<file path="src/rtl/dma_pkg.sv">
`default_nettype none
// +----------------------------------------------------------------------------+
// | Package : dma_pkg                                                          |
// | Purpose : Shared definitions for the DMA channel sequencer: datapath       |
// |           instruction codes, FSM state encoding, default bus timeout and   |
// |           the state-to-output decode used by dma_seq.                      |
// | Ports   : none (package)                                                   |
// | Rev     : 1.0  initial release                                             |
// +----------------------------------------------------------------------------+
package dma_pkg;

  // Datapath instruction codes
  localparam logic [2:0] LDCR = 3'b000;
  localparam logic [2:0] RDAR = 3'b011;  // no-op: changes no datapath state
  localparam logic [2:0] INIT = 3'b100;
  localparam logic [2:0] LDAR = 3'b101;
  localparam logic [2:0] LDWR = 3'b110;
  localparam logic [2:0] STEP = 3'b111;

  // Sequencer state encoding
  typedef logic [3:0] state_t;
  localparam logic [3:0] IDLE     = 4'd0;
  localparam logic [3:0] S_CR     = 4'd1;
  localparam logic [3:0] S_AR     = 4'd2;
  localparam logic [3:0] S_WR     = 4'd3;
  localparam logic [3:0] S_INIT   = 4'd4;
  localparam logic [3:0] WAIT_REQ = 4'd5;
  localparam logic [3:0] BUS_REQ  = 4'd6;
  localparam logic [3:0] XFER     = 4'd7;
  localparam logic [3:0] CHECK    = 4'd8;
  localparam logic [3:0] DONE     = 4'd9;

  localparam int unsigned BUS_TIMEOUT_DEFAULT = 16;

  // Moore outputs of the sequencer
  typedef struct packed {
    logic [2:0] instr;
    logic [7:0] data_out;
    logic       breq;
    logic       dack;
    logic       busy;
  } seq_out_t;

  // Every output is a pure function of the state register and the shadow
  // registers, so no input reaches an output combinationally.
  function automatic seq_out_t decode_state(input state_t     st,
                                            input logic [2:0] cr,
                                            input logic [7:0] addr,
                                            input logic [7:0] words);
    seq_out_t o;
    o.instr    = RDAR;
    o.data_out = 8'h00;
    o.breq     = 1'b0;
    o.dack     = 1'b0;
    o.busy     = (st != IDLE);
    case (st)
      S_CR: begin
        o.instr    = LDCR;
        o.data_out = {5'b0, cr};
      end
      S_AR: begin
        o.instr    = LDAR;
        o.data_out = addr;
      end
      S_WR: begin
        o.instr    = LDWR;
        o.data_out = words;
      end
      S_INIT:  o.instr = INIT;
      BUS_REQ: o.breq  = 1'b1;
      XFER: begin
        o.instr = STEP;
        o.breq  = 1'b1;
        o.dack  = 1'b1;
      end
      CHECK:   o.breq  = 1'b1;
      default: ;
    endcase
    return o;
  endfunction

endpackage
`default_nettype wire

</file>
<file path="src/rtl/dma_seq_bus_timer.sv">
`default_nettype none
// +----------------------------------------------------------------------------+
// | Module  : bus_timer                                                        |
// | Purpose : Bus-grant wait timer. Counts enabled cycles from zero and flags  |
// |           the last permitted cycle of a LIMIT-cycle window.                |
// | Ports   : clk    in   clock                                                |
// |           reset  in   synchronous active-high reset                        |
// |           clear  in   force count to zero (dominates enable)               |
// |           enable in   advance the count by one                             |
// |           expire out  count has reached LIMIT-1                            |
// | Rev     : 1.0  initial release                                             |
// +----------------------------------------------------------------------------+
module bus_timer #(
  parameter int unsigned LIMIT = 16
) (
  input  logic clk,
  input  logic reset,
  input  logic clear,
  input  logic enable,
  output logic expire
);

  localparam int unsigned W    = $clog2(LIMIT + 1);
  localparam logic [W-1:0] LAST = W'(LIMIT - 1);
  localparam logic [W-1:0] TOP  = W'(LIMIT);

  logic [W-1:0] count;

  always_ff @(posedge clk) begin
    if (reset || clear) begin
      count <= '0;
    end else if (enable && (count != TOP)) begin
      // Saturate so a stalled owner can never wrap back into the window.
      count <= count + 1'b1;
    end
  end

  assign expire = (count == LAST);

endmodule
`default_nettype wire

</file>
<file path="src/rtl/dma_seq.sv">
`default_nettype none
// +----------------------------------------------------------------------------+
// | Module  : dma_seq                                                          |
// | Purpose : Sequencer for a DMA channel datapath. On start it programs CR,   |
// |           AR and WR, issues INIT, then services peripheral requests with   |
// |           a bus request/grant handshake per transfer, and raises irq when  |
// |           the datapath reports done. A grant that never arrives within     |
// |           BUS_TIMEOUT cycles abandons the job and sets err.                |
// | Config  : DMA_SEQ_AUTOINIT_EN - when defined, completion re-issues INIT    |
// |           and keeps servicing requests until abort or reset.               |
// | Ports   : clk, reset (sync, active high)                                   |
// |           start, abort, cfg_cr[2:0], cfg_addr[7:0], cfg_words[7:0],        |
// |           burst, dreq, bgnt, done, irq_clr                   (inputs)      |
// |           instr[2:0], data_out[7:0], breq, dack, busy, irq, err (outputs)  |
// | Rev     : 1.0  initial release                                             |
// +----------------------------------------------------------------------------+
module dma_seq
  import dma_pkg::*;
#(
  parameter int unsigned BUS_TIMEOUT = BUS_TIMEOUT_DEFAULT
) (
  input  logic       clk,
  input  logic       reset,
  input  logic       start,
  input  logic       abort,
  input  logic [2:0] cfg_cr,
  input  logic [7:0] cfg_addr,
  input  logic [7:0] cfg_words,
  input  logic       burst,
  input  logic       dreq,
  input  logic       bgnt,
  input  logic       done,
  input  logic       irq_clr,
  output logic [2:0] instr,
  output logic [7:0] data_out,
  output logic       breq,
  output logic       dack,
  output logic       busy,
  output logic       irq,
  output logic       err
);

  state_t     state;
  state_t     next_state;
  logic [2:0] cr_sh;
  logic [7:0] addr_sh;
  logic [7:0] words_sh;

  logic       start_acc;
  logic       irq_set;
  logic       err_set;
  logic       timer_expire;
  seq_out_t   dec;

  // Timer runs only while requesting the bus and is held at zero elsewhere,
  // so every entry into BUS_REQ starts a fresh window.
  bus_timer #(
    .LIMIT (BUS_TIMEOUT)
  ) u_bus_timer (
    .clk    (clk),
    .reset  (reset),
    .clear  (state != BUS_REQ),
    .enable (state == BUS_REQ),
    .expire (timer_expire)
  );

  always_comb begin
    next_state = state;
    case (state)
      IDLE:     if (start) next_state = S_CR;
      S_CR:     next_state = S_AR;
      S_AR:     next_state = S_WR;
      S_WR:     next_state = S_INIT;
      S_INIT:   next_state = WAIT_REQ;
      WAIT_REQ: if (dreq) next_state = BUS_REQ;
      // dreq is not re-examined here: once requested, the transfer is
      // committed and completes on grant.
      BUS_REQ: begin
        if (bgnt)              next_state = XFER;
        else if (timer_expire) next_state = IDLE;
      end
      XFER:     next_state = CHECK;
      // done is looked at one cycle after STEP so it reflects the
      // updated counters.
      CHECK: begin
        if (done)                        next_state = DONE;
        else if (burst && dreq && bgnt)  next_state = XFER;
        else                             next_state = WAIT_REQ;
      end
`ifdef DMA_SEQ_AUTOINIT_EN
      DONE:     next_state = S_INIT;
`else
      DONE:     next_state = IDLE;
`endif
      default:  next_state = IDLE;
    endcase
    if (abort) next_state = IDLE;
  end

  assign start_acc = (state == IDLE) && start && !abort;
  // irq is set on the way into DONE so it is already visible while DONE
  // is the current state.
  assign irq_set   = (state == CHECK) && done && !abort;
  assign err_set   = (state == BUS_REQ) && !bgnt && timer_expire && !abort;

  always_ff @(posedge clk) begin
    if (reset) begin
      state    <= IDLE;
      cr_sh    <= 3'b000;
      addr_sh  <= 8'h00;
      words_sh <= 8'h00;
      irq      <= 1'b0;
      err      <= 1'b0;
    end else begin
      state <= next_state;
      if (start_acc) begin
        cr_sh    <= cfg_cr;
        addr_sh  <= cfg_addr;
        words_sh <= cfg_words;
      end
      if (irq_set)                   irq <= 1'b1;
      else if (irq_clr || start_acc) irq <= 1'b0;
      if (err_set)                   err <= 1'b1;
      else if (start_acc)            err <= 1'b0;
    end
  end

  assign dec      = decode_state(state, cr_sh, addr_sh, words_sh);
  assign instr    = dec.instr;
  assign data_out = dec.data_out;
  assign breq     = dec.breq;
  assign dack     = dec.dack;
  assign busy     = dec.busy;

endmodule
`default_nettype wire

</file>
<file path="config.mk">
export PLATFORM = ihp-sg13g2
export DESIGN_NAME = dma_seq
export DESIGN_NICKNAME = d
export VERILOG_FILES = /design/src/rtl/dma_pkg.sv /design/src/rtl/dma_seq_bus_timer.sv /design/src/rtl/dma_seq.sv
export SDC_FILE = /design/constraint.sdc
export NUM_CORES = 1
export LEC_CHECK = 0
export BUFFER_PORTS_ARGS = -buffer_cell sg13g2_buf_2
export CAP_MARGIN = 30
export CORE_MARGIN = 24
export CORE_UTILIZATION = 30
export CTS_CLUSTER_SIZE = 8
export DETAILED_ROUTE_END_ITERATION = 7
export GPL_ROUTABILITY_DRIVEN = 0
export GPL_TIMING_DRIVEN = 0
export HOLD_SLACK_MARGIN = 0.03
export PLACE_DENSITY = 0.52
export SLEW_MARGIN = 20
export SYNTH_ARGS = -nofsm -noshare
export SYNTH_HDL_FRONTEND = slang
export SYNTH_SLANG_ARGS = --single-unit
export TNS_END_PERCENT = 5
</file>
<file path="constraint.sdc">
create_clock -name clk -period 1.8 [get_ports clk]
set_clock_uncertainty 0.2 [all_clocks]
set_input_delay 0.09 -clock clk [delete_from_list [all_inputs] [get_ports clk]]
set_output_delay 0.09 -clock clk [all_outputs]
set_load 0.05 [all_outputs]
</file>
======== Yosys cells after proc, flatten, opt, wreduce, memory -nomap -nowiden ========
Cells that the tools add are included.
cells by class
  add/sub/neg operators ................... 1
  eq/ne operators ......................... 14
  multiplexer cells ....................... 15
  reductions and logical operators ........ 21
operators by type and width
  kind                                           count
  one-hot mux 4 bit (9 select lines)             1
  one-hot mux 8 bit (3 select lines)             1
  two-way mux 4 bit                              5
  == test 4 x 3 -> 1 bit, second input constant  4
  one-hot mux 3 bit (5 select lines)             1
  logical AND 1 bit                              10
  == test 4 x 2 -> 1 bit, second input constant  2
  two-way mux 1 bit                              6
  adder 5 x 1 -> 5 bit, second input constant    1
  == test 5 x 4 -> 1 bit, second input constant  1
  != test 5 bit, second input constant           1
  == test 4 x 1 -> 1 bit, second input constant  1
  == test 4 bit, second input constant           1
  zero test 4 bit                                1
  != test 2 bit, second input constant           2
  != test 4 x 3 -> 1 bit, second input constant  1
  nonzero test 2 bit                             2
  nonzero test 4 bit                             1
  != test 3 bit, second input constant           1
  AND reduction 3 bit                            1
  OR reduction 3 bit                             1
  zero test 1 bit                                2
  logical OR 1 bit                               2
  two-way mux 2 bit                              1
  OR reduction 2 bit                             1
storage, ports and cells
  register bits ........................... 30
  word-level logic and storage cells ...... 58
  bits of input ports ..................... 28
  output and inout bits ................... 16

======== Depth between registers and ports, before layout ========
Gate-level depths: netlist (run 1).
  depth after elaboration ................. 6
  gate-level depth with buffers ........... 6
  depth with buffers taken out ............ 4

======== Modules after synthesis ========
Synthesis (run 1) repeated with hierarchy kept, for this count alone.
second synthesis, totals
  cells, all modules ...................... 203
  area, all modules ....................... 3085.9 µm²
by module, submodules not included
  module     cells each  instances  sequential area each (µm²)  area each (µm²)
  dma_seq    175         1          1224.7                      2623.2
  bus_timer  28          1          244.9                       462.7

======== Worst setup path before layout (run 1) ========
Ideal clock, no wire load.
  kind .................................... flip-flop to flip-flop
  start point ............................. register state[0]
  end point ............................... register addr_sh[3]
  slack ................................... 0.367 ns
  stages on the path, launching flop included .. 6
  arrival time ............................ 1.105 ns
  setup time .............................. 0.128 ns
  clock period less this slack ............ 1.433 ns
  path buffers ............................ 1
  required time ........................... 1.472 ns
  cell sequence ........................... dfrbpq_1 -> or4_1 -> nor3_2 -> buf_8 -> nand2_2 -> a21oi_2
on the way
  cells in the longest elaborated chain, start to end .. 3
ends and longest elaborated chain
  element                         RTL line        RTL
  from (decl)                     dma_seq.sv:43   state_t state;
  from (signal assigned)          dma_seq.sv:115  state <= next_state;
  zero test 4 bit                 dma_seq.sv:100  assign start_acc = (state == IDLE) && start && !abort;
  logical AND 1 bit (2 in a row)  dma_seq.sv:100
  to (signal assigned)            dma_seq.sv:118  addr_sh <= cfg_addr;
  to (decl)                       dma_seq.sv:46   logic [7:0] addr_sh;
Every way passes these cells.
A chain may end at the register's enable or synchronous reset.

======== Final worst setup path (run 1) ========
  start point ............................. input abort
  end point ............................... register state[1]
on the way
  cells in the longest elaborated chain, start to end .. 1
ends and longest elaborated chain
  element                              RTL line       RTL
  from (decl)                          dma_seq.sv:25  input logic abort,
  OR reduction 2 bit (no source line)  --
Every way passes these cells.

==> impl_metrics.ini, run 1 <==
[placed_design]
hpwl_um = 5380
io_buffer_count = 42

[cells_and_area]
layout-drive-gt1-share = 0.252
diodes = 0
nNetsFinal = 354
area_growth_pct = 45.8
utilization = 0.451
nFillCells = 645

[sta]
rsz0062_at_grt = no
timing.setup.tns_ns = 0
hold_violations = 0
worstMarginPinSlew_ns = 0.281
maxSlewHeadroom = 0.888
drv_fanout = 0
post-route-min-period_ns = 1.75
maxSlewViolCount = 0
clock.fmax_ghz = 0.571
setup_viol = 0
finalCritPeriodShare = 0.973

[logic_synthesis]
synth-seq-area-share = 0.479
synth_ff_type = dfrbpq_1
synth.top_cells.by_area = dfrbpq_1 (48%), nand2_1 (9.5%), a21oi_2 (4.7%), a21oi_1 (4.1%), nand2_2 (3.6%)
syn_area_um2 = 3070
synth.most_common_cell = nand2_1
yosys_register_bits = 30
syn_area_per_cell_um2 = 15.4
synth_cell_type_count = 30
yosys_warnings = 1
synth_cells = 199
yosys.area.top_type = dfrbpq_1
synth.top_cells.by_count = nand2_1 (40), dfrbpq_1 (30), a21oi_1 (14)
yosysTopAreaCellShare = 0.479

[detailed_routing]
drt_first_iter_violations = 63
wl_metal2_um = 3980
routed_via_density = 5.02
wl_metal4_um = 68
num_vias = 1635
drt_pre_antenna_iters = 4
routed_wl_um = 7060
drc = 0
metal3_length_um = 3020
post_drt_wl_per_cell_um = 21.7
ant_nets = 0

[global_route]
grt_pass1_wl_um = 10900
grt.busiest_layer = Metal2
use_metal3 = 0.0688
antenna_found_initial = 0
grt_pass1_vias = 1717
grt_max_degree = 9
gr-usage-metal2 = 0.118
grt.total_usage = 0.0453
grt_util_metal4 = 0
grt_overflow = 0

[floorplan]
io_pins = 44
dieArea_um2 = 22200
die_y_um = 149
nWellTaps = 0
rows = 26
start_util = 0.310
die_w_um = 149
core_um2 = 9910

[worst_setup_path]
cp.arrival_ns = 1.66
worstPathRequired_ns = 1.71
crit_path_start_kind = input pin
r2r_slack_ns = 0.08
end_kind = register
cp_max_fo = 6
path_class = in -> reg

[clocking]
clockBufferDepth = 2
root_buffer = buf_4
clkLatencyLatePin_ns = 0.22
cts_tree = done
clock_sinks = 30
ctsHtreeMaxLevel = 3
clk_pin_slew_ns = 0.04
cts_made_buffers = 9

[power_and_ir_drop]
p_total_w = 0.00148
p_leak_nw = 358
powerDensity_nw_per_um2 = 331
ir_drop_uv = 3600

[run_status]
status = finished clean

[run]
maxCapViolations = 0

[hold_path]
min_path_type = reg -> reg
==> logic make-up after synthesis <==
logic type | share of synthesized area
AO/OA/AOI/OAI | 0.160
AND/OR/NAND/NOR | 0.280
XOR/XNOR | 0.0237
flip-flops | 0.479
multiplexers | 0.00592
other | 0.00237
buffers and inverters | 0.0485
==> repair_timing <==
action,CTS,global route
hold buffers,34,0
cloned,0,0
hold endpoints to repair,25,0
pin swaps,0,3
setup buffers,0,1
gates resized for setup,2,4
setup endpoints to repair,8,17
==> metal layers <==
layer | part of all wire | up-vias
Metal1 | - | 922
Metal2 | 0.56 | 701
Metal3 | 0.43 | 12
Metal4 | 0.0096 | 0
Metal5 | 0 | -
==> registers in the layout (all words and copies together), names as in the netlist <==
signal and count:
cr_sh 3, words_sh 8, addr_sh 8, err 1
u_bus_timer.count 5, state 4, irq 1
==> cell type report <==
type	count	area (um2)	share of cell area
Sequential cell	30	1470	0.329
Inverter	9	49.0	0.0110
Clock inverter	2	10.9	0.00244
Tie cell	30	218	0.0487
Timing Repair Buffer	87	1040	0.232
Multi-Input combinational cell	148	1460	0.326
Clock buffer	9	131	0.0292
Buffer	11	99.8	0.0223
==> worst max-delay path, cell delays in order <==
cell	delay [ns]
dlygate4sd3_1	0.38
buf_2	0.12
nor2_1	0.15
dlygate4sd3_1	0.42
nand2_1	0.05
a21oi_1	0.07
dlygate4sd3_1	0.38
==> layout by cell type, fill, tap and decap left out, drive strengths merged, types with 2 or more instances in the layout <==
master,synthesis,routed
buf,11,73
nand2,50,50
dlygate4sd3,0,34
dfrbpq,30,30
tiehi,1,30
a21oi,24,24
nor2,12,12
inv,9,11
o21ai,9,9
a22oi,9,9
nor4,5,5
nand2b,5,5
or2,4,4
or3,4,4
xnor2,3,3
nand3,3,3
nand3b,3,3
nor2b,3,3
nor3,3,3
a21o,2,2
or4,2,2
xor2,2,2
and2,2,2
==> worst paths after layout <==
check                                  end  depth (start not counted)  startpoint
worst min-delay path            addr_sh[0]                          2  addr_sh[0]
worst max-delay path              state[1]                          7       abort
worst max register to register    state[2]                          5    state[3]
worst min register to register  addr_sh[0]                          2  addr_sh[0]
==> per-stage QoR <==
| step | hold WS [ns] | setup slack, ns | std cells | instance area (um2) |
|---|---|---|---|---|
| finish | 0.0997 | 0.0494 | 326 | 4470 |
| global route | 0.121 | 0.00756 | 326 | 4470 |
| CTS | 0.103 | 0.0174 | 325 | 4430 |
| detailed placement | 0.0603 | 0.0352 | 280 | 3730 |
| global placement | 0.0575 | 0.151 | 270 | 3660 |
| floorplan | -0.0108 | 0.367 | 228 | 3280 |
==> report_power, final <==
part           internal [W]  switching, W
clock              0.000186      0.000164
sequential         0.000931    0.00000806
combinational     0.0000936     0.0000970
total               0.00121      0.000269
Power figures use the tool's default switching activity.
==> inputs of run 2 (changes only) <==
--- a/config.mk
+++ b/config.mk
@@ -8,13 +8,13 @@
 export BUFFER_PORTS_ARGS = -buffer_cell sg13g2_buf_2
 export CAP_MARGIN = 30
 export CORE_MARGIN = 24
-export CORE_UTILIZATION = 30
+export CORE_UTILIZATION = 54
 export CTS_CLUSTER_SIZE = 8
 export DETAILED_ROUTE_END_ITERATION = 7
 export GPL_ROUTABILITY_DRIVEN = 0
 export GPL_TIMING_DRIVEN = 0
 export HOLD_SLACK_MARGIN = 0.03
-export PLACE_DENSITY = 0.52
+export PLACE_DENSITY = 0.84
 export SLEW_MARGIN = 20
 export SYNTH_ARGS = -nofsm -noshare
 export SYNTH_HDL_FRONTEND = slang
==> impl_metrics.ini, run 2 (synthesis gave the netlist of run 1 again) <==
[detailed_routing]
metal3_length_um = 2990
wl_metal4_um = 801
wl_metal2_um = 4320
drt_first_iter_violations = 207
dr.max_layer_used = Metal5
drt_pre_antenna_iters = 4
routed_via_density = 5.80
num_vias = 1901
ant_nets = 0
drc = 0
routed_wl_um = 8140
post_drt_wl_per_cell_um = 24.8

[power_and_ir_drop]
powerDensity_nw_per_um2 = 330
ir_drop_uv = 4710
p_leak_nw = 90.6
clockPowerShare = 0.234
power_switching_w = 0.000278
p_comb_frac = 0.135
p_int_w = 0.00121
p_seq_frac = 0.631
p_total_w = 0.00149
swShare = 0.186

[sta]
hold_violations = 0
worstMarginPinSlew_ns = 0.267
maxSlewHeadroom = 0.893
fin_ws_ns = 0.0510
clock.fmax_ghz = 0.572
finalCritPeriodShare = 0.972
drv_fanout = 0
setup_viol = 0
post-route-min-period_ns = 1.75
maxSlewViolCount = 0

[hold_path]
min_path_type = reg -> reg
hold_start = words_sh[7]

[worst_setup_path]
max_stage_delay_ns = 0.38
crit_path_start_kind = register
worstPathRequired_ns = 1.70
end_kind = register
path_class = reg -> reg
critPathLaunch = state[3]
cp_max_fo = 8
worst_path_max_delay_cell = dlygate4sd3_1
critPathMostFrequentCell = buf_1
cp.arrival_ns = 1.65
r2r_start = state[3]
path_cells = buf_1 > buf_1 > nor2b_1 > nand3_1 > or2_1 > a21oi_1 > dlygate4sd3_1

[floorplan]
nWellTaps = 0
io_pins = 44
start_util = 0.570
dieArea_um2 = 15200
die_w_um = 123
rows = 19
die_y_um = 123
core_um2 = 5380

[clocking]
clockBufferDepth = 2
clkLatencyLatePin_ns = 0.22
root_buffer = buf_4
cts_tree = done
ctsHtreeMaxLevel = 3
clk_pin_slew_ns = 0.04
clock_sinks = 30
cts_made_buffers = 9

[run]
maxCapViolations = 0

[cells_and_area]
final_cells = 328
final_common_cell = buf_2
biggestRegsByFlops = addr_sh: 8 flops, words_sh: 8 flops, u_bus_timer.count: 5 flops
area_growth_pct = 47.4
nNetsFinal = 356
diodes = 0
mostFrequentLayoutCells = buf_2 (47), nand2_1 (40), dlygate4sd3_1 (36)
layout-drive-gt1-share = 0.259

[global_route]
grt_pass1_vias = 1822
grt_pass1_wl_um = 12300
grt.total_usage = 0.0726
grt_overflow = 0
grt_max_degree = 9
antenna_found_initial = 0

[placed_design]
io_buffer_count = 42
dp.cells = 280
dp_worst_setup_slack_ns = 0.0807
hpwl_um = 5210

[run_status]
status = finished clean
==> run 2: changes by cell type in the layout (fill, tap and decap cells not counted), sizes merged <==
cell         previous run  this run
dlygate4sd3            34        36
==> run 2: worst max-delay path, delay by kind of cell, from the launching register on <==
| kind | cells | cell delay [ns] |
|---|---|---|
| buffers and inverters | 3 | 0.68 |
| AND/OR/NAND/NOR | 3 | 0.47 |
| AO/OA/AOI/OAI | 1 | 0.07 |
| flip-flops | 1 | 0.21 |
==> run 2: final timing paths <==
| check | endpoint | slack [ns] | cells past startpoint |
|---|---|---|---|
| max reg2reg | irq | 0.05 | 7 |
| min | words_sh[7] | 0.10 | 2 |
| min reg2reg | words_sh[7] | 0.10 | 2 |
| max | irq | 0.05 | 7 |
==> run 2: power by group through the flow <==
stage,Sequential (W),Clock (W),Combinational [W]
floorplan,0.000946,0,0.0000948
global placement,0.000949,0,0.000138
detailed placement,0.000949,0,0.000146
CTS,0.000940,0.000352,0.000191
global route,0.000941,0.000382,0.000217
finish,0.000940,0.000349,0.000202
==> run 2: stage by stage <==
step                 util  setup TNS [ns]  area, um2  hold slack (ns)
global placement    0.680               0       3660           0.0568
detailed placement  0.694               0       3730           0.0613
floorplan               -               0       3280          -0.0108
CTS                 0.834               0       4480            0.101
finish              0.840               0       4520            0.104
global route        0.840         -0.0113       4520            0.125
==> run 2: repair_timing <==
action                     4_1_cts  5_1_grt
pin swaps                        0        3
hold buffers                    37        0
setup buffers                    0        1
resized for setup                2        7
hold endpoints to repair        25        0
setup endpoints to repair        8       19
==> run 2: layout make-up <==
class                   count  area, um2
tie cells                  30        218
plain buffers              11       99.8
repair buffers             89       1070
multi-input cells         148       1470
fillers                   192        858
clock inverters             2       10.9
clock buffers               9        131
inverters                   9       49.0
flip-flops and latches     30       1470
==> run 2: routing by layer <==
layer | up-vias | GRT usage
Metal1 | 930 | -
Metal2 | 831 | 0.208
Metal3 | 135 | 0.0927
Metal4 | 5 | 0.00451
Metal5 | - | 0
